This run uses the IHP SG13G2 PDK with a modified .lib file. The gates' delay, capacitance and power values were changed, so the results differ from those of the original IHP SG13G2. The other PDK files (.lef, .gds, wire RC) are unchanged.

### src/rtl/bin2bcd_seq.sv
// -----------------------------------------------------------------------------
// bin2bcd_seq
//
// Sequential binary-to-BCD converter (double dabble, one input bit per clock).
// Sits downstream of the sqrt block and feeds the seven-segment driver.
//
// Handshake: a conversion request is accepted on the rising edge where
// start=1 and the FSM is idle; bin is captured on that same edge. start while
// busy is ignored and bin is not resampled. done is a one-cycle pulse that
// marks the edge at which bcd/blank were updated. start may be asserted in the
// done cycle, because the FSM is already idle then.
//
// Ports:
//   clk    in   system clock, rising edge
//   rst    in   asynchronous, active-high reset
//   start  in   conversion request
//   bin    in   [W-1:0] unsigned value, sampled with start
//   busy   out  conversion in progress
//   done   out  one-cycle pulse, bcd/blank just updated
//   bcd    out  [4*D-1:0] packed BCD, digit 0 in bits [3:0]
//   blank  out  [D-1:0] leading-zero blank mask, bit k blanks digit k
//
// Configuration macro: BIN2BCD_LEADING_ZERO_BLANK_EN
//   defined   -> blank is computed and registered with bcd at completion
//   undefined -> blank is tied to zero, no blanking logic is built
// -----------------------------------------------------------------------------
module bin2bcd_seq #(
    parameter int W = 21,
    parameter int D = 7
) (
    input  logic             clk,
    input  logic             rst,
    input  logic             start,
    input  logic [W-1:0]     bin,
    output logic             busy,
    output logic             done,
    output logic [4*D-1:0]   bcd,
    output logic [D-1:0]     blank
);

    localparam int SW = 4*D + W;   // working register: BCD digits above binary
    localparam int CW = 5;         // iteration counter width

    typedef enum logic {
        S_IDLE = 1'b0,
        S_RUN  = 1'b1
    } state_t;

    state_t           r_state;
    logic [SW-1:0]    r_sh;
    logic [CW-1:0]    r_cnt;
    logic             r_busy;
    logic             r_done;
    logic [4*D-1:0]   r_bcd;

    logic [SW-1:0]    w_adj;
    logic [SW-1:0]    w_shift;
    logic             w_last;

    // Add-3 correction on every BCD nibble that is 5 or more, so that the
    // following shift carries correctly into the next decimal digit.
    always_comb begin
        w_adj = r_sh;
        for (int k = 0; k < D; k++) begin
            if (r_sh[W+4*k +: 4] >= 4'd5) begin
                w_adj[W+4*k +: 4] = r_sh[W+4*k +: 4] + 4'd3;
            end
        end
    end

    assign w_shift = w_adj << 1;

    // Counter holds the index of the iteration being performed this cycle.
    assign w_last = (r_state == S_RUN) && (r_cnt == CW'(W-1));

    always_ff @(posedge clk or posedge rst) begin
        if (rst) begin
            r_state <= S_IDLE;
            r_sh    <= '0;
            r_cnt   <= '0;
            r_busy  <= 1'b0;
            r_done  <= 1'b0;
            r_bcd   <= '0;
        end else begin
            r_done <= 1'b0;
            case (r_state)
                S_IDLE: begin
                    if (start) begin
                        r_sh    <= {{(4*D){1'b0}}, bin};
                        r_cnt   <= '0;
                        r_busy  <= 1'b1;
                        r_state <= S_RUN;
                    end
                end
                S_RUN: begin
                    r_sh  <= w_shift;
                    r_cnt <= r_cnt + 1'b1;
                    if (w_last) begin
                        r_bcd   <= w_shift[SW-1 -: 4*D];
                        r_done  <= 1'b1;
                        r_busy  <= 1'b0;
                        r_state <= S_IDLE;
                    end
                end
                default: r_state <= S_IDLE;
            endcase
        end
    end

    assign busy = r_busy;
    assign done = r_done;
    assign bcd  = r_bcd;

`ifdef BIN2BCD_LEADING_ZERO_BLANK_EN
    logic [D-1:0] r_blank;
    logic [D-1:0] w_blank_next;

    // A digit is blanked when it and every digit above it are zero. Digit 0
    // is never blanked so that a zero result still shows a single "0".
    always_comb begin
        w_blank_next        = '0;
        w_blank_next[D-1]   = (w_shift[SW-1 -: 4] == 4'd0);
        for (int k = D-2; k >= 1; k--) begin
            w_blank_next[k] = w_blank_next[k+1] && (w_shift[W+4*k +: 4] == 4'd0);
        end
    end

    always_ff @(posedge clk or posedge rst) begin
        if (rst) begin
            r_blank <= {{(D-1){1'b1}}, 1'b0};
        end else if (w_last) begin
            r_blank <= w_blank_next;
        end
    end

    assign blank = r_blank;
`else
    assign blank = '0;
`endif

endmodule
### config.mk
export PLATFORM = ihp-sg13g2
export DESIGN_NAME = bin2bcd_seq
export DESIGN_NICKNAME = d
export VERILOG_FILES = /design/src/rtl/bin2bcd_seq.sv
export SDC_FILE = /design/constraint.sdc
export NUM_CORES = 1
export LEC_CHECK = 0
export BUFFER_PORTS_ARGS = -buffer_cell sg13g2_buf_1
export CAP_MARGIN = 40
export CORE_MARGIN = 18
export CORE_UTILIZATION = 60
export DETAILED_ROUTE_END_ITERATION = 10
export LIB_FILES = /design/modified/sg13g2_stdcell_typ_1p20V_25C.lib
export PLACE_DENSITY = 0.85
export SLEW_MARGIN = 5
export SYNTH_ARGS = -nofsm -noshare
export SYNTH_HDL_FRONTEND = slang
export SYNTH_SLANG_ARGS = --single-unit
### constraint.sdc
create_clock -name clk -period 6.9 [get_ports clk]
set_input_delay 1.38 -clock clk [delete_from_list [all_inputs] [get_ports clk]]
set_output_delay 1.38 -clock clk [all_outputs]
set_load 0.005 [all_outputs]
### ihp-sg13g2_excerpts/config.mk
# Some lines of ihp-sg13g2/config.mk
# A value set with ?= is a default, which the design's own settings replace.
export DONT_USE_CELLS += \
sg13g2_lgcp_1 \
sg13g2_sighold \
sg13g2_slgcp_1 \
sg13g2_dfrbp_2
export CORE_MARGIN ?= 17.5
export PLACE_DENSITY ?= 0.65
export MIN_ROUTING_LAYER    ?= Metal2
export MAX_ROUTING_LAYER    ?= Metal5
### ihp-sg13g2_excerpts/tech.lef
# Some lines of ihp-sg13g2/lef/sg13g2_tech.lef
LAYER Metal1
  TYPE ROUTING ;
  DIRECTION HORIZONTAL ;
  PITCH 0.42 ;
  WIDTH 0.16 ;
END Metal1
LAYER Metal2
  TYPE ROUTING ;
  DIRECTION VERTICAL ;
  PITCH 0.48 ;
  WIDTH 0.20 ;
END Metal2
LAYER Metal3
  TYPE ROUTING ;
  DIRECTION HORIZONTAL ;
  PITCH 0.42 ;
  WIDTH 0.20 ;
END Metal3
LAYER Metal4
  TYPE ROUTING ;
  DIRECTION VERTICAL ;
  PITCH 0.48 ;
  WIDTH 0.20 ;
END Metal4
LAYER Metal5
  TYPE ROUTING ;
  DIRECTION HORIZONTAL ;
  PITCH 0.42 ;
  WIDTH 0.20 ;
END Metal5
# Some lines of ihp-sg13g2/lef/sg13g2_stdcell.lef
SITE CoreSite
  CLASS CORE ;
  SIZE 0.48 BY 3.78 ;
END CoreSite
### ihp-sg13g2_excerpts/setRC.tcl
# Some lines of ihp-sg13g2/setRC.tcl
# Resistance in kohm and capacitance in pF, per um of wire. Final timing uses extracted values instead.
set_layer_rc -layer Metal2 -resistance 2.53519E-03 -capacitance 1.69121E-04
set_layer_rc -layer Metal3 -resistance 1.54329E-03 -capacitance 1.82832E-04
set_layer_rc -layer Metal4 -resistance 6.31424E-04 -capacitance 1.66454E-04
set_layer_rc -layer Metal5 -resistance 6.84051E-04 -capacitance 8.57431E-05
set_wire_rc -signal -resistance 2.07259E-03 -capacitance 1.73072E-04
set_wire_rc -clock -resistance 2.48603E-03 -capacitance 1.44812E-04
### ihp-sg13g2_excerpts/modified/cells.lib
/* modified .lib (not the original values) */
/* An excerpt, not the whole library; the values are the modified ones that the flow read. Cells:
   for some kinds of gate, the type with the most instances after synthesis of run 1. It also covers
   part of the worst setup path after synthesis of run 1. Delay tables are given for some arcs of
   that path, cut to the rows and columns near its slews and loads. Further tables are examples,
   with their first few index points only. Other cells, attributes and tables are omitted. */
/* /design/modified/sg13g2_stdcell_typ_1p20V_25C.lib (modified) */
library (sg13g2_stdcell_typ_1p20V_25C) {
  delay_model : table_lookup;
  capacitive_load_unit (1,pf);
  leakage_power_unit : "1pW";
  time_unit : "1ns";
  voltage_unit : "1V";
  nom_voltage : 1.2;
  power_lut_template (POWER_7x7ds1) {
    variable_1 : input_transition_time;
    variable_2 : total_output_net_capacitance;
  }
  lu_table_template (TIMING_DELAY_7x7ds1) {
    variable_1 : input_net_transition;
    variable_2 : total_output_net_capacitance;
  }
  power_lut_template (passive_POWER_7x1ds1) {
    variable_1 : input_transition_time;
  }
  cell (sg13g2_a21oi_1) {
    area : 9.072;
    cell_leakage_power : 46.9356;
    pin (Y) {
      direction : "output";
      function : "!((A1*A2)+B1)";
      max_capacitance : 0.3;
      timing () {
        related_pin : "A2";
        timing_sense : negative_unate;
        timing_type : combinational;
        cell_fall (TIMING_DELAY_7x7ds1) {
          index_1 ("0.174, 0.3294, 0.6408");
          index_2 ("0.001, 0.0234, 0.039");
          values ( \
            "0.0923705, 0.210002, 0.277813", \
            "0.118964, 0.26387, 0.339557", \
            "0.155128, 0.348271, 0.440635" \
          );
        }
      }
    }
    pin (A1) {
      direction : "input";
      capacitance : 0.00328517;
      rise_capacitance : 0.00325465;
      fall_capacitance : 0.00331569;
    }
    pin (A2) {
      direction : "input";
      capacitance : 0.00332394;
      rise_capacitance : 0.00337444;
      fall_capacitance : 0.00327344;
    }
    pin (B1) {
      direction : "input";
      capacitance : 0.00313734;
      rise_capacitance : 0.00321419;
      fall_capacitance : 0.00306049;
    }
  }
  cell (sg13g2_and2_1) {
    area : 9.072;
    cell_leakage_power : 77.0616;
    pin (X) {
      direction : "output";
      function : "(A*B)";
      max_capacitance : 0.3;
      timing () {
        related_pin : "A";
        timing_sense : positive_unate;
        timing_type : combinational;
        cell_rise (TIMING_DELAY_7x7ds1) {
          index_1 ("0.0186, 0.0966");
          index_2 ("0.001, 0.0234");
          values ( \
            "0.0895016, 0.182361", \
            "0.132958, 0.227131" \
          );
        }
      }
    }
    pin (A) {
      direction : "input";
      capacitance : 0.00261884;
      rise_capacitance : 0.0026207;
      fall_capacitance : 0.00261696;
    }
    pin (B) {
      direction : "input";
      capacitance : 0.0026122;
      rise_capacitance : 0.00266718;
      fall_capacitance : 0.00255722;
    }
  }
  cell (sg13g2_buf_1) {
    area : 7.2576;
    cell_leakage_power : 86.0473;
    pin (X) {
      direction : "output";
      function : "A";
      max_capacitance : 0.3;
      timing () {
        related_pin : "A";
        timing_sense : positive_unate;
        timing_type : combinational;
        cell_rise (TIMING_DELAY_7x7ds1) {
          index_1 ("0.0186, 0.0966, 0.174");
          index_2 ("0.0234, 0.039");
          values ( \
            "0.172973, 0.238337", \
            "0.223842, 0.289312", \
            "0.256168, 0.321515" \
          );
        }
      }
    }
    pin (A) {
      direction : "input";
      capacitance : 0.00305558;
      rise_capacitance : 0.00309519;
      fall_capacitance : 0.00301597;
    }
  }
  cell (sg13g2_dfrbpq_1) {
    area : 48.9888;
    cell_leakage_power : 418.623;
    pin (Q) {
      direction : "output";
      function : "IQ";
      max_capacitance : 0.3;
      timing () {
        related_pin : "CLK";
        timing_sense : non_unate;
        timing_type : rising_edge;
        cell_rise (TIMING_DELAY_7x7ds1) {
          index_1 ("0.0186, 0.0966, 0.174");
          index_2 ("0.001, 0.0234, 0.039");
          values ( \
            "0.171943, 0.243712, 0.291359", \
            "0.213271, 0.285672, 0.333447", \
            "0.241507, 0.313775, 0.361538" \
          );
        }
      }
    }
    pin (CLK) {
      direction : "input";
      capacitance : 0.00351749;
      rise_capacitance : 0.00377107;
      fall_capacitance : 0.00322165;
      internal_power () {
        rise_power (passive_POWER_7x1ds1) {
          index_1 ("0.0186, 0.0966");
          values ( \
            "0.0124829, 0.0120464" \
          );
        }
      }
    }
    pin (D) {
      direction : "input";
      capacitance : 0.00180292;
      rise_capacitance : 0.0017901;
      fall_capacitance : 0.00181574;
    }
    pin (RESET_B) {
      direction : "input";
      capacitance : 0.00646006;
      rise_capacitance : 0.00647267;
      fall_capacitance : 0.00644954;
    }
    ff (IQ,IQN) {
      clear : "RESET_B'";
      clocked_on : "CLK";
      next_state : "D";
    }
  }
  cell (sg13g2_inv_1) {
    area : 5.4432;
    cell_leakage_power : 45.3623;
    pin (Y) {
      direction : "output";
      function : "!(A)";
      max_capacitance : 0.3;
      timing () {
        related_pin : "A";
        timing_sense : negative_unate;
        timing_type : combinational;
        cell_rise (TIMING_DELAY_7x7ds1) {
          index_1 ("0.0186, 0.0966, 0.174");
          index_2 ("0.001, 0.0234");
          values ( \
            "0.0285849, 0.118007", \
            "0.0553684, 0.177057", \
            "0.0687484, 0.223832" \
          );
        }
      }
    }
    pin (A) {
      direction : "input";
      capacitance : 0.00272408;
      rise_capacitance : 0.00277324;
      fall_capacitance : 0.00267492;
    }
  }
  cell (sg13g2_mux2_1) {
    area : 18.144;
    cell_leakage_power : 201.998;
    pin (X) {
      direction : "output";
      function : "(!S*A0)+(S*A1)";
      max_capacitance : 0.3;
      timing () {
        related_pin : "A0";
        timing_sense : positive_unate;
        timing_type : combinational;
        cell_rise (TIMING_DELAY_7x7ds1) {
          index_1 ("0.0186, 0.0966");
          index_2 ("0.001, 0.0234, 0.039");
          values ( \
            "0.0730967, 0.138437, 0.179507", \
            "0.105955, 0.171603, 0.212762" \
          );
        }
      }
    }
    pin (A0) {
      direction : "input";
      capacitance : 0.00372594;
      rise_capacitance : 0.00378283;
      fall_capacitance : 0.00366903;
    }
    pin (A1) {
      direction : "input";
      capacitance : 0.00386538;
      rise_capacitance : 0.00392205;
      fall_capacitance : 0.00380871;
    }
    pin (S) {
      direction : "input";
      capacitance : 0.00676742;
      rise_capacitance : 0.00682943;
      fall_capacitance : 0.0067054;
    }
  }
  cell (sg13g2_nand2_1) {
    area : 7.2576;
    cell_leakage_power : 60.9342;
    pin (Y) {
      direction : "output";
      function : "!(A*B)";
      max_capacitance : 0.3;
      timing () {
        related_pin : "A";
        timing_sense : negative_unate;
        timing_type : combinational;
        cell_rise (TIMING_DELAY_7x7ds1) {
          index_1 ("0.0186, 0.0966");
          index_2 ("0.001, 0.0234, 0.039");
          values ( \
            "0.0240811, 0.0920719, 0.137902", \
            "0.0463279, 0.137284, 0.184748" \
          );
        }
      }
      internal_power () {
        related_pin : "B";
        rise_power (POWER_7x7ds1) {
          index_1 ("0.0186, 0.0966, 0.174");
          index_2 ("0.001, 0.0234, 0.039");
          values ( \
            "0.00218669, 0.00235208, 0.00232441", \
            "0.00201568, 0.00219948, 0.00220531", \
            "0.0021461, 0.00213035, 0.00217195" \
          );
        }
      }
    }
    pin (A) {
      direction : "input";
      capacitance : 0.00320338;
      rise_capacitance : 0.00324968;
      fall_capacitance : 0.00315708;
    }
    pin (B) {
      direction : "input";
      capacitance : 0.00330571;
      rise_capacitance : 0.00343659;
      fall_capacitance : 0.00317482;
    }
  }
  cell (sg13g2_nor2_1) {
    area : 7.2576;
    cell_leakage_power : 38.1448;
    pin (Y) {
      direction : "output";
      function : "!(A+B)";
      max_capacitance : 0.3;
      timing () {
        related_pin : "A";
        timing_sense : negative_unate;
        timing_type : combinational;
        cell_rise (TIMING_DELAY_7x7ds1) {
          index_1 ("0.0186, 0.0966, 0.174");
          index_2 ("0.001, 0.0234, 0.039");
          values ( \
            "0.0440453, 0.181563, 0.275831", \
            "0.0688911, 0.214242, 0.308827", \
            "0.0823914, 0.242756, 0.338547" \
          );
        }
      }
    }
    pin (A) {
      direction : "input";
      capacitance : 0.00349678;
      rise_capacitance : 0.00346401;
      fall_capacitance : 0.00352956;
    }
    pin (B) {
      direction : "input";
      capacitance : 0.00335692;
      rise_capacitance : 0.00344169;
      fall_capacitance : 0.00327214;
    }
  }
  cell (sg13g2_o21ai_1) {
    area : 9.072;
    cell_leakage_power : 72.1848;
    pin (Y) {
      direction : "output";
      function : "!((A1+A2)*B1)";
      max_capacitance : 0.3;
      timing () {
        related_pin : "A2";
        timing_sense : negative_unate;
        timing_type : combinational;
        cell_rise (TIMING_DELAY_7x7ds1) {
          index_1 ("0.0186, 0.0966");
          index_2 ("0.001, 0.0234");
          values ( \
            "0.0590686, 0.218528", \
            "0.0887764, 0.254512" \
          );
        }
      }
      internal_power () {
        related_pin : "B1";
        rise_power (POWER_7x7ds1) {
          index_1 ("0.0186, 0.0966");
          index_2 ("0.001, 0.0234, 0.039");
          values ( \
            "0.00148448, 0.00193465, 0.00192797", \
            "0.00135005, 0.00172776, 0.00176192" \
          );
        }
      }
    }
    pin (A1) {
      direction : "input";
      capacitance : 0.00360756;
      rise_capacitance : 0.00370667;
      fall_capacitance : 0.00350844;
    }
    pin (A2) {
      direction : "input";
      capacitance : 0.00357444;
      rise_capacitance : 0.00377447;
      fall_capacitance : 0.00337442;
    }
    pin (B1) {
      direction : "input";
      capacitance : 0.0034343;
      rise_capacitance : 0.00353059;
      fall_capacitance : 0.00333801;
    }
  }
  cell (sg13g2_or2_1) {
    area : 9.072;
    cell_leakage_power : 83.8734;
    pin (X) {
      direction : "output";
      function : "(A+B)";
      max_capacitance : 0.3;
      timing () {
        related_pin : "A";
        timing_sense : positive_unate;
        timing_type : combinational;
        cell_rise (TIMING_DELAY_7x7ds1) {
          index_1 ("0.0186, 0.0966");
          index_2 ("0.001, 0.0234");
          values ( \
            "0.0512937, 0.11133", \
            "0.0851127, 0.145625" \
          );
        }
      }
    }
    pin (A) {
      direction : "input";
      capacitance : 0.0033575;
      rise_capacitance : 0.00334465;
      fall_capacitance : 0.00337034;
    }
    pin (B) {
      direction : "input";
      capacitance : 0.00312408;
      rise_capacitance : 0.00319459;
      fall_capacitance : 0.00305357;
    }
  }
  cell (sg13g2_tielo) {
    area : 7.2576;
    cell_leakage_power : 28.3455;
    pin (L_LO) {
      direction : "output";
      function : "0";
    }
  }
  cell (sg13g2_xnor2_1) {
    area : 14.5152;
    cell_leakage_power : 91.5405;
    pin (Y) {
      direction : "output";
      function : "!(A^B)";
      max_capacitance : 0.3;
      timing () {
        related_pin : "A";
        timing_sense : non_unate;
        timing_type : combinational;
        cell_rise (TIMING_DELAY_7x7ds1) {
          index_1 ("0.0186, 0.0966, 0.174");
          index_2 ("0.001, 0.0234");
          values ( \
            "0.0587478, 0.201328", \
            "0.0884928, 0.23607", \
            "0.106971, 0.266076" \
          );
        }
      }
    }
    pin (A) {
      direction : "input";
      capacitance : 0.00668993;
      rise_capacitance : 0.00672943;
      fall_capacitance : 0.00665043;
    }
    pin (B) {
      direction : "input";
      capacitance : 0.00605509;
      rise_capacitance : 0.00608044;
      fall_capacitance : 0.00602974;
    }
  }
}
# results with the modified .lib
---- Cells and area after synthesis of run 1, for the excerpt's cell types ----
cells by type
  library cell      number  area (um^2)
  dfrbpq_1          85      4,164.0
  nand2_1           66      479.0
  o21ai_1           60      544.3
  a21oi_1           41      372.0
  nor2_1            24      174.2
  mux2_1            22      399.2
  and2_1            20      181.4
  buf_1             19      137.9
  inv_1             16      87.1
  xnor2_1           6       87.1
  or2_1             3       27.2
  tielo             1       7.3
  other types (16)  70      749.1
  all cells         433     7,409.7

---- Slew, load and delay along the worst setup path after synthesis of run 1 ----
Ideal clock, no wire load.
launch
  path kind ............................... in2reg
  arrival at the input port ............... 1.3800 ns
arcs
  library cell  timing arc  transitions   slew at the input (ns)  fanout  load (pF)  cell delay (ns)  output arrival (ns)
  inv_1         A to Y      fall to rise  0.0000                  6       0.0194     0.0894           1.4694
  buf_1         A to X      rise to rise  0.1148                  10      0.0339     0.2757           1.7450
  a21oi_1       A2 to Y     rise to fall  0.2198                  1       0.0034     0.1135           1.8586
  o21ai_1       A2 to Y     fall to rise  0.0652                  1       0.0018     0.0826           1.9411
end of the path
  arrival ................................. 1.9411 ns
  data required time ...................... 6.7546 ns
  slack ................................... 4.8134 ns

# results with the modified .lib
==> impl_metrics.csv, run 1 <==
group,metric,value,unit
timing,post-route-period-util,41.2,%
global_route,overflow,0,
logic_synthesis,synthMuxAreaShare,5.39,%
route,drtAntennaViolNets,0,
cells_and_area,drive_gt1_share,6.16,%
logic_synthesis,syn_area,7410,µm²
die,taps,0,
timing,rsz0062_at_grt,"false",
clocking,clock-root-buffer,"buf_4",
logic_synthesis,yosys.area_share.simple,17.8,%
route,detail_route.vias_per_cell,6.08,
timing,holdWs,0.320,ns
route,wl_metal2,6730,µm
critical_path,reg2reg_from,"r_state$_DFF_PP0_",
min_path,worstHoldPathCells,2,
clocking,tritoncts,"built",
timing,hold_viol,0,
cells_and_area,antenna_cells,0,
logic_synthesis,yosysWarnings,1,
critical_path,crit_start,"rst",
timing,slew_viol_final,0,
cells_and_area,area_delta_synth_final,13.3,%
global_route,gr-usage-metal3,11.9,%
critical_path,r2r_end,"r_sh[1]$_DFFE_PP0P_",
timing,slew_headroom,83.1,%
run_status,status,"finished with violations",
global_route,use_metal2,21.8,%
placed_design,gp_congestion,0.496,
pwr,switching_power,502,µW
die,die_h,147,µm
route,vias,3259,
global_route,grt_max_degree,17,
route,route.detailed.drc,0,
logic_synthesis,synthTopCellsByArea,"dfrbpq_1, o21ai_1, nand2_1",
critical_path,arrival,3.22,ns
timing,fin_crit,2.84,ns
clocking,ctsHoldBuffers,0,
timing,tightestPinTransition,0.424,ns
placed_design,placedInstanceArea,7900,µm²
global_route,grt_pass1_vias,3217,
clocking,cts_sinks,85,
global_route,antenna_found_initial,0,
clocking,postCtsSetupRepairBufs,0,
logic_synthesis,synth_flop_cell,"dfrbpq_1",
logic_synthesis,synth_cells,433,
timing,setup_viol,0,
logic_synthesis,yosysTopAreaCell,"dfrbpq_1",
route,drt_iter0_drc,159,
run_status,violations,"max-fanout violations",
timing,clock.fmax,0.352,GHz
critical_path,r2r_slack,4.58,ns
clocking,htreeDepth,4,
die,ios,61,
pwr,swShare,26.3,%
die,num_rows,29,
critical_path,cp_max_fo,8,
pwr,p_seq_share,61.2,%
clocking,cts-buffers-inserted,17,
die,die_area,21600,µm²
pwr,p_clk_share,17.4,%
route,first_pass_iters,4,
cells_and_area,instances_no_fill,536,
route,routed_wl,12400,µm
critical_path,crit_end,"r_sh[25]$_DFFE_PP0P_",
critical_path,path_class,"primary input to asynchronous set/reset pin",
pwr,comb_power_share,21.4,%
clocking,insertion_delay,0.61,ns
route,route.metal3.wl,5250,µm
logic_synthesis,synth_xor_area_share,1.18,%
critical_path,cp-start-kind,"primary input",
logic_synthesis,yosysMostFrequentCell,"dfrbpq_1",
die,core_region_area,12200,µm²
placed_design,io_buffers,53,
logic_synthesis,synth_top_area_share,56.2,%
die,die_x,147,µm
logic_synthesis,synth_common_cells,"dfrbpq_1, nand2_1, o21ai_1",
global_route,grt_first_pass_wirelength,20100,µm
placed_design,dp.cells,508,
route,wl_per_cell,23.2,µm
route,wl_metal4,428,µm
logic_synthesis,synth_comb_area_leader,"simple AND/OR/NAND/NOR gates",
global_route,grt_use_metal4,0,%
logic_synthesis,ys_seq_area_share,56.2,%
pwr,ir_drop,0.00260,V
logic_synthesis,synth_compound_gate_area_share,14.6,%
timing,finalClockSkew,0.00559,ns
run,drv_cap,0,
clocking,cts_resized,0,
clocking,cts.clk_slew.worst_paths,0.07,ns
global_route,grt-busiest-layer,"Metal2",
cells_and_area,final_net_count,551,
logic_synthesis,synth.ff_latch_count,85,
logic_synthesis,avgSynthCellArea,17.1,µm²
pwr,p_leak,161,nW
cells_and_area,n_fill_cell,604,
placed_design,dp_hpwl,9410,µm
pwr,power.internal,1.41,mW
critical_path,rr_worst_depth,8,
timing,drv_fanout,1,
clocking,cts_buffer_depth,2,
critical_path,worst_ep_required_time,7.28,ns
global_route,grt.total_usage,8.13,%
die,start_util,61.0,%
cells_and_area,design_area,8390,µm²
critical_path,worstSetupEndpointType,"asynchronous set/reset pin",
min_path,hold_class,"flip-flop to flip-flop",
logic_synthesis,ys_types,28,
timing,tns,0,ns
pwr,powerDensity,228,nW/µm²
## power by group through the flow
stage	Combinational, mW	Clock [mW]	Sequential, mW
floorplan	0.302	0	1.16
global placement	0.386	0	1.17
detailed placement	0.404	0	1.18
CTS	0.410	0.339	1.17
global route	0.459	0.359	1.19
finish	0.408	0.333	1.17
## placed cells by master (no fill, tap or decap)
cell type,n
nand3b_1,3
and2_1,20
nor2b_1,6
nand2b_1,4
a21o_1,7
o21ai_1,60
nand4_1,2
or3_1,2
nor2_1,24
buf_8,16
xnor2_1,6
inv_1,16
nand3_1,17
nand2_1,66
mux2_1,22
nor2_2,1
nor2b_2,1
a22oi_1,7
dfrbpq_1,85
or2_1,3
buf_4,1
buf_1,97
inv_2,1
nor3_1,8
buf_2,11
tielo,7
nor3_2,2
a21oi_1,41
## worst min path at each step
stage,start,to,slack [ns]
finish,r_sh[3]$_DFFE_PP0P_,r_sh[4]$_DFFE_PP0P_,0.32
global route,bcd[23]$_DFFE_PP0P_,bcd[23]$_DFFE_PP0P_,0.34
CTS,bcd[2]$_DFFE_PP0P_,bcd[2]$_DFFE_PP0P_,0.33
detailed placement,r_sh[3]$_DFFE_PP0P_,r_sh[4]$_DFFE_PP0P_,0.30
global placement,r_sh[13]$_DFFE_PP0P_,r_sh[14]$_DFFE_PP0P_,0.30
floorplan,r_sh[0]$_DFFE_PP0P_,r_sh[1]$_DFFE_PP0P_,0.29
## final cells by class
cell class,instances,area [µm²],share of cell area [%]
repair buffers,97,704,8.39
clock buffers,28,492,5.86
tie cells,7,50.8,0.605
inverters,17,94.3,1.12
flip-flops and latches,85,4160,49.6
multi-input cells,302,2890,34.4
## worst max-delay path, stage by stage
cell	delay, ns
buf_1	0.08
inv_1	0.11
buf_1	0.38
buf_1	0.38
buf_1	0.45
buf_1	0.44
## stage by stage
| stage | total power [mW] | utilization, % | worst slack [ns] |
|---|---|---|---|
| 2_1_floorplan | 1.46 | - | 2.69 |
| 3_3_place_gp | 1.56 | 65.0 | 3.53 |
| 3_5_place_dp | 1.59 | 65.0 | 3.44 |
| 4_1_cts | 1.92 | 69.1 | 4.07 |
| 5_1_grt | 2.01 | 69.1 | 3.91 |
| 6_report | 1.91 | 69.1 | 4.06 |
## cell families (layout without fill, tap and decap cells)
kind of cell / count (synthesis) / after routing
AOI/OAI and AO/OA: 115 / 115
and+or+nand+nor: 159 / 159
xor gates and xnor gates: 6 / 6
muxes: 22 / 22
other: 1 / 7
DFF: 85 / 85
buffers and inverters: 45 / 142
## metal layers
| metal | share of wire, % | up-vias |
|---|---|---|
| Metal1 | - | 1732 |
| Metal2 | 54 | 1438 |
| Metal3 | 42 | 85 |
| Metal4 | 3.4 | 4 |
| Metal5 | 0.17 | - |
## flip-flops by register name (all words and copies together) (netlist names)
name and count:
r_sh 49, bcd 28, r_cnt 5, done 1, busy 1, r_state 1
Note: power is estimated with default switching activity, not from simulation.
==> inputs of run 2 (changes only) <==
Settings changed: CORE_UTILIZATION 60 to 57, PLACE_DENSITY 0.85 to 0.82.
Clock period 6.9 ns to 2.7 ns, I/O delays scaled along.
# results with the modified .lib
==> impl_metrics.csv, run 2 (synthesis results as in run 1) <==
group,metric,value,unit
die,die_h,150,µm
cells_and_area,final_net_count,558,
timing,holdWs,0.148,ns
global_route,overflow,0,
pwr,powerDensity,578,nW/µm²
min_path,hold_class,"primary input to flip-flop",
route,drt_iter0_drc,196,
route,detail_route.vias_per_cell,6.15,
die,start_util,59.4,%
timing,finalClockSkew,0.00956,ns
pwr,ir_drop,0.0101,V
timing,setup_viol,0,
global_route,antenna_found_initial,0,
clocking,postCtsSetupRepairBufs,0,
timing,hold_viol,0,
cells_and_area,area_delta_synth_final,14.1,%
run,drv_cap,0,
route,drtAntennaViolNets,0,
global_route,grt_first_pass_wirelength,20000,µm
clocking,cts_sinks,85,
route,wl_per_cell,22.7,µm
route,routed_wl,12300,µm
cells_and_area,antenna_cells,0,
cells_and_area,largest_reg_flops,49,
critical_path,path_class,"flip-flop to flip-flop",
timing,rsz0062_at_grt,"false",
global_route,grt_max_degree,17,
global_route,grt.total_usage,7.83,%
cells_and_area,largest-register,"r_sh",
timing,post-route-period-util,64.5,%
critical_path,rr_worst_depth,6,
critical_path,crit_start,"r_state$_DFF_PP0_",
clocking,cts_resized,0,
timing,drv_fanout,1,
timing,tns,0,ns
critical_path,r2r_slack,0.96,ns
cells_and_area,drive_gt1_share,6.81,%
placed_design,pre_cts_ws,0.841,ns
cells_and_area,finish.utilization,67.8,%
route,first_pass_iters,4,
timing,slew_headroom,83.6,%
critical_path,reg2reg_from,"r_state$_DFF_PP0_",
clocking,clock-root-buffer,"buf_4",
cells_and_area,final_cell_mix,"buf_1, dfrbpq_1, nand2_1",
pwr,power,4.88,mW
timing,tightestPinTransition,0.412,ns
clocking,insertion_delay,0.61,ns
clocking,ctsHoldBuffers,0,
placed_design,dp_hpwl,9500,µm
die,num_rows,29,
critical_path,r2r_end,"r_sh[2]$_DFFE_PP0P_",
route,vias,3339,
placed_design,gp_congestion,0.501,
die,die_area,22500,µm²
route,route.detailed.drc,0,
clocking,tritoncts,"built",
pwr,p_leak,175,nW
critical_path,worstSetupEndpointType,"flip-flop",
critical_path,arrival,2.20,ns
clocking,htreeDepth,4,
critical_path,cp_max_fo,8,
critical_path,worst_ep_required_time,3.16,ns
clocking,cts-buffers-inserted,17,
min_path,hold_start,"bin[0]",
critical_path,crit_end,"r_sh[2]$_DFFE_PP0P_",
placed_design,io_buffers,53,
die,core_region_area,12500,µm²
die,die_x,150,µm
timing,setup_slack,0.960,ns
cells_and_area,final_common_cell,"buf_1",
die,ios,61,
run_status,status,"finished with violations",
clocking,cts.clk_slew.worst_paths,0.07,ns
timing,fin_crit,1.74,ns
clocking,cts_buffer_depth,2,
timing,clock.fmax,0.575,GHz
timing,slew_viol_final,0,
global_route,grt_pass1_vias,3284,
die,taps,0,
run_status,violations,"max-fanout violations",
critical_path,cp-start-kind,"flip-flop",
run 2: cell type report:
class | count | area (µm²)
sequential | 85 | 4160
clock buffer | 28 | 492
multi-input combinational | 302 | 2890
timing repair buffer | 104 | 760
inverter | 17 | 96.2
fill | 583 | 4020
tie | 7 | 50.8
run 2: stage by stage:
| step | area (µm²) | std cells |
|---|---|---|
| 6_report | 8450 | 543 |
| 5_1_grt | 8450 | 543 |
| 4_1_cts | 8450 | 543 |
| 3_5_place_dp | 7960 | 515 |
| 3_3_place_gp | 7960 | 515 |
| 2_1_floorplan | 7460 | 439 |
run 2: per-layer routing:
| metal | track usage, % | vias up | wire length [µm] | part of all wire, % |
|---|---|---|---|---|
| Metal5 | 0 | - | 34 | 0.28 |
| Metal4 | 0.555 | 4 | 660 | 5.4 |
| Metal3 | 11.8 | 124 | 5340 | 43 |
| Metal2 | 19.9 | 1473 | 6280 | 51 |
| Metal1 | - | 1738 | - | - |
run 2: how the worst min path moves through the flow:
stage	endpoint	slack [ns]	cells past startpoint
6_report	r_sh[0]$_DFFE_PP0P_	0.15	3
5_1_grt	r_sh[0]$_DFFE_PP0P_	0.11	3
4_1_cts	r_sh[0]$_DFFE_PP0P_	0.12	3
3_5_place_dp	r_sh[9]$_DFFE_PP0P_	0.31	2
3_3_place_gp	r_sh[1]$_DFFE_PP0P_	0.30	2
2_1_floorplan	r_sh[1]$_DFFE_PP0P_	0.29	2
run 2: report_power, final:
part	internal, mW	switching [mW]
combinational	0.464	0.582
sequential	2.67	0.305
clock	0.466	0.392
total	3.60	1.28
run 2: critical path: stages, from the launching register on:
cell	delay [ns]
dfrbpq_1	0.25
buf_1	0.31
buf_1	0.26
buf_1	0.28
buf_1	0.32
nand2_1	0.11
o21ai_1	0.05
==> inputs of run 3 (changes only) <==
Settings changed: CORE_UTILIZATION 57 to 52, PLACE_DENSITY 0.82 to 0.78.
Clock period 2.7 ns to 1.5 ns, I/O delays scaled along.
# results with the modified .lib
==> impl_metrics.csv, run 3 (synthesis results as in run 1) <==
group,metric,value,unit
run_status,status,"finished with violations",
run_status,violations,"max-fanout violations",
global_route,grt.total_usage,7.42,%
pwr,p_leak,211,nW
timing,tns,0,ns
die,core_region_area,13900,µm²
critical_path,arrival,1.90,ns
cells_and_area,final_net_count,588,
cells_and_area,final_cell_mix,"buf_1, dfrbpq_1, nand2_1",
timing,rsz0062_at_grt,"false",
global_route,grt_pass1_vias,3371,
timing,post-route-period-util,93.9,%
die,die_h,155,µm
timing,fin_crit,1.41,ns
route,route.detailed.drc,0,
route,first_pass_iters,4,
timing,clock.fmax,0.710,GHz
critical_path,path_class,"flip-flop to flip-flop",
route,vias,3350,
timing,drv_fanout,1,
placed_design,dp_hpwl,9480,µm
route,drt_iter0_drc,167,
clocking,cts-buffers-inserted,17,
die,die_area,24100,µm²
critical_path,worstSetupEndpointType,"flip-flop",
placed_design,io_buffers,53,
placed_design,pre_cts_ws,0.0303,ns
clocking,htreeDepth,4,
route,wl_per_cell,22.2,µm
timing,hold_viol,0,
run,drv_cap,0,
cells_and_area,drive_gt1_share,10.8,%
global_route,antenna_found_initial,0,
clocking,insertion_delay,0.61,ns
cells_and_area,largest-register,"r_sh",
clocking,clock-root-buffer,"buf_4",
pwr,ir_drop,0.0178,V
global_route,overflow,0,
timing,slew_headroom,85.7,%
route,detail_route.vias_per_cell,5.85,
cells_and_area,area_delta_synth_final,22.6,%
timing,holdWs,0.0345,ns
placed_design,gp_congestion,0.498,
critical_path,cp_max_fo,8,
clocking,cts.clk_slew.worst_paths,0.07,ns
pwr,power,8.86,mW
critical_path,r2r_slack,0.09,ns
route,routed_wl,12700,µm
pwr,powerDensity,975,nW/µm²
timing,tightestPinTransition,0.358,ns
global_route,grt_first_pass_wirelength,20700,µm
timing,slew_viol_final,0,
route,drtAntennaViolNets,0,
cells_and_area,n_fill_cell,671,
critical_path,worst_ep_required_time,1.99,ns
clocking,cts_buffer_depth,2,
die,taps,0,
cells_and_area,final_common_cell,"buf_1",
clocking,tritoncts,"built",
die,die_x,155,µm
timing,finalClockSkew,0.00704,ns
global_route,grt_max_degree,17,
die,num_rows,31,
cells_and_area,instances_no_fill,573,
timing,setup_slack,0.0922,ns
min_path,hold_class,"primary input to flip-flop",
placed_design,dp.cells,523,
die,start_util,53.1,%
cells_and_area,antenna_cells,0,
cells_and_area,largest_reg_flops,49,
clocking,cts_sinks,85,
timing,setup_viol,0,
die,ios,61,
critical_path,cp-start-kind,"flip-flop",
==> run 3: report_power, final <==
| part | total, mW | internal [mW] | switching (mW) |
|---|---|---|---|
| registers | 5.36 | 4.81 | 0.550 |
| clock network | 1.54 | 0.839 | 0.700 |
| logic | 1.96 | 0.912 | 1.05 |
| total | 8.86 | 6.56 | 2.30 |
==> run 3: critical path: stages, from the launching register on <==
cell and delay, ns:
dfrbpq_1 0.25, nor2b_1 0.13, nand4_1 0.29, buf_4 0.25
buf_2 0.21, mux2_1 0.15
==> run 3: metal layers <==
| layer | wire length, µm | vias to the layer above | global-route usage [%] |
|---|---|---|---|
| Metal1 | - | 1796 | - |
| Metal2 | 6920 | 1483 | 19.1 |
| Metal3 | 5510 | 69 | 11.4 |
| Metal4 | 292 | 2 | 0.0571 |
| Metal5 | 1 | - | 0 |
==> run 3: cell type report <==
type	count	area [µm²]	area share (%)
repair buffers	134	1390	15.3
flip-flops and latches	85	4160	45.8
clock buffers	28	492	5.41
tie cells	7	50.8	0.559
multi-input cells	302	2890	31.8
inverters	17	99.8	1.10
==> run 3: what timing repair did <==
action | in CTS | in global routing
hold endpoints to repair | 19 | 1
resized for setup | 0 | 3
setup buffers | 0 | 2
endpoints found under the setup margin | 0 | 7
hold buffers | 19 | 1
==> run 3: path summary, 6_finish.rpt <==
check	startpoint	endpoint	cells after the start
min	bin[9]	r_sh[9]$_DFFE_PP0P_	4
min reg2reg	bcd[2]$_DFFE_PP0P_	bcd[2]$_DFFE_PP0P_	2
min in group asynchronous	rst	bcd[0]$_DFFE_PP0P_	3
max	r_cnt[2]$_DFFE_PP0P_	bcd[8]$_DFFE_PP0P_	5
max reg2reg	r_cnt[2]$_DFFE_PP0P_	bcd[8]$_DFFE_PP0P_	5
max in group asynchronous	rst	r_sh[14]$_DFFE_PP0P_	4
==> run 3: stage by stage <==
stage / cell area [µm²] / utilization [%]
after CTS: 9050 / 64.9
final: 9090 / 65.2
after global routing: 9090 / 65.2
after global placement: 8250 / 59.1
after detailed placement: 8250 / 59.1
after floorplan: 7460 / -
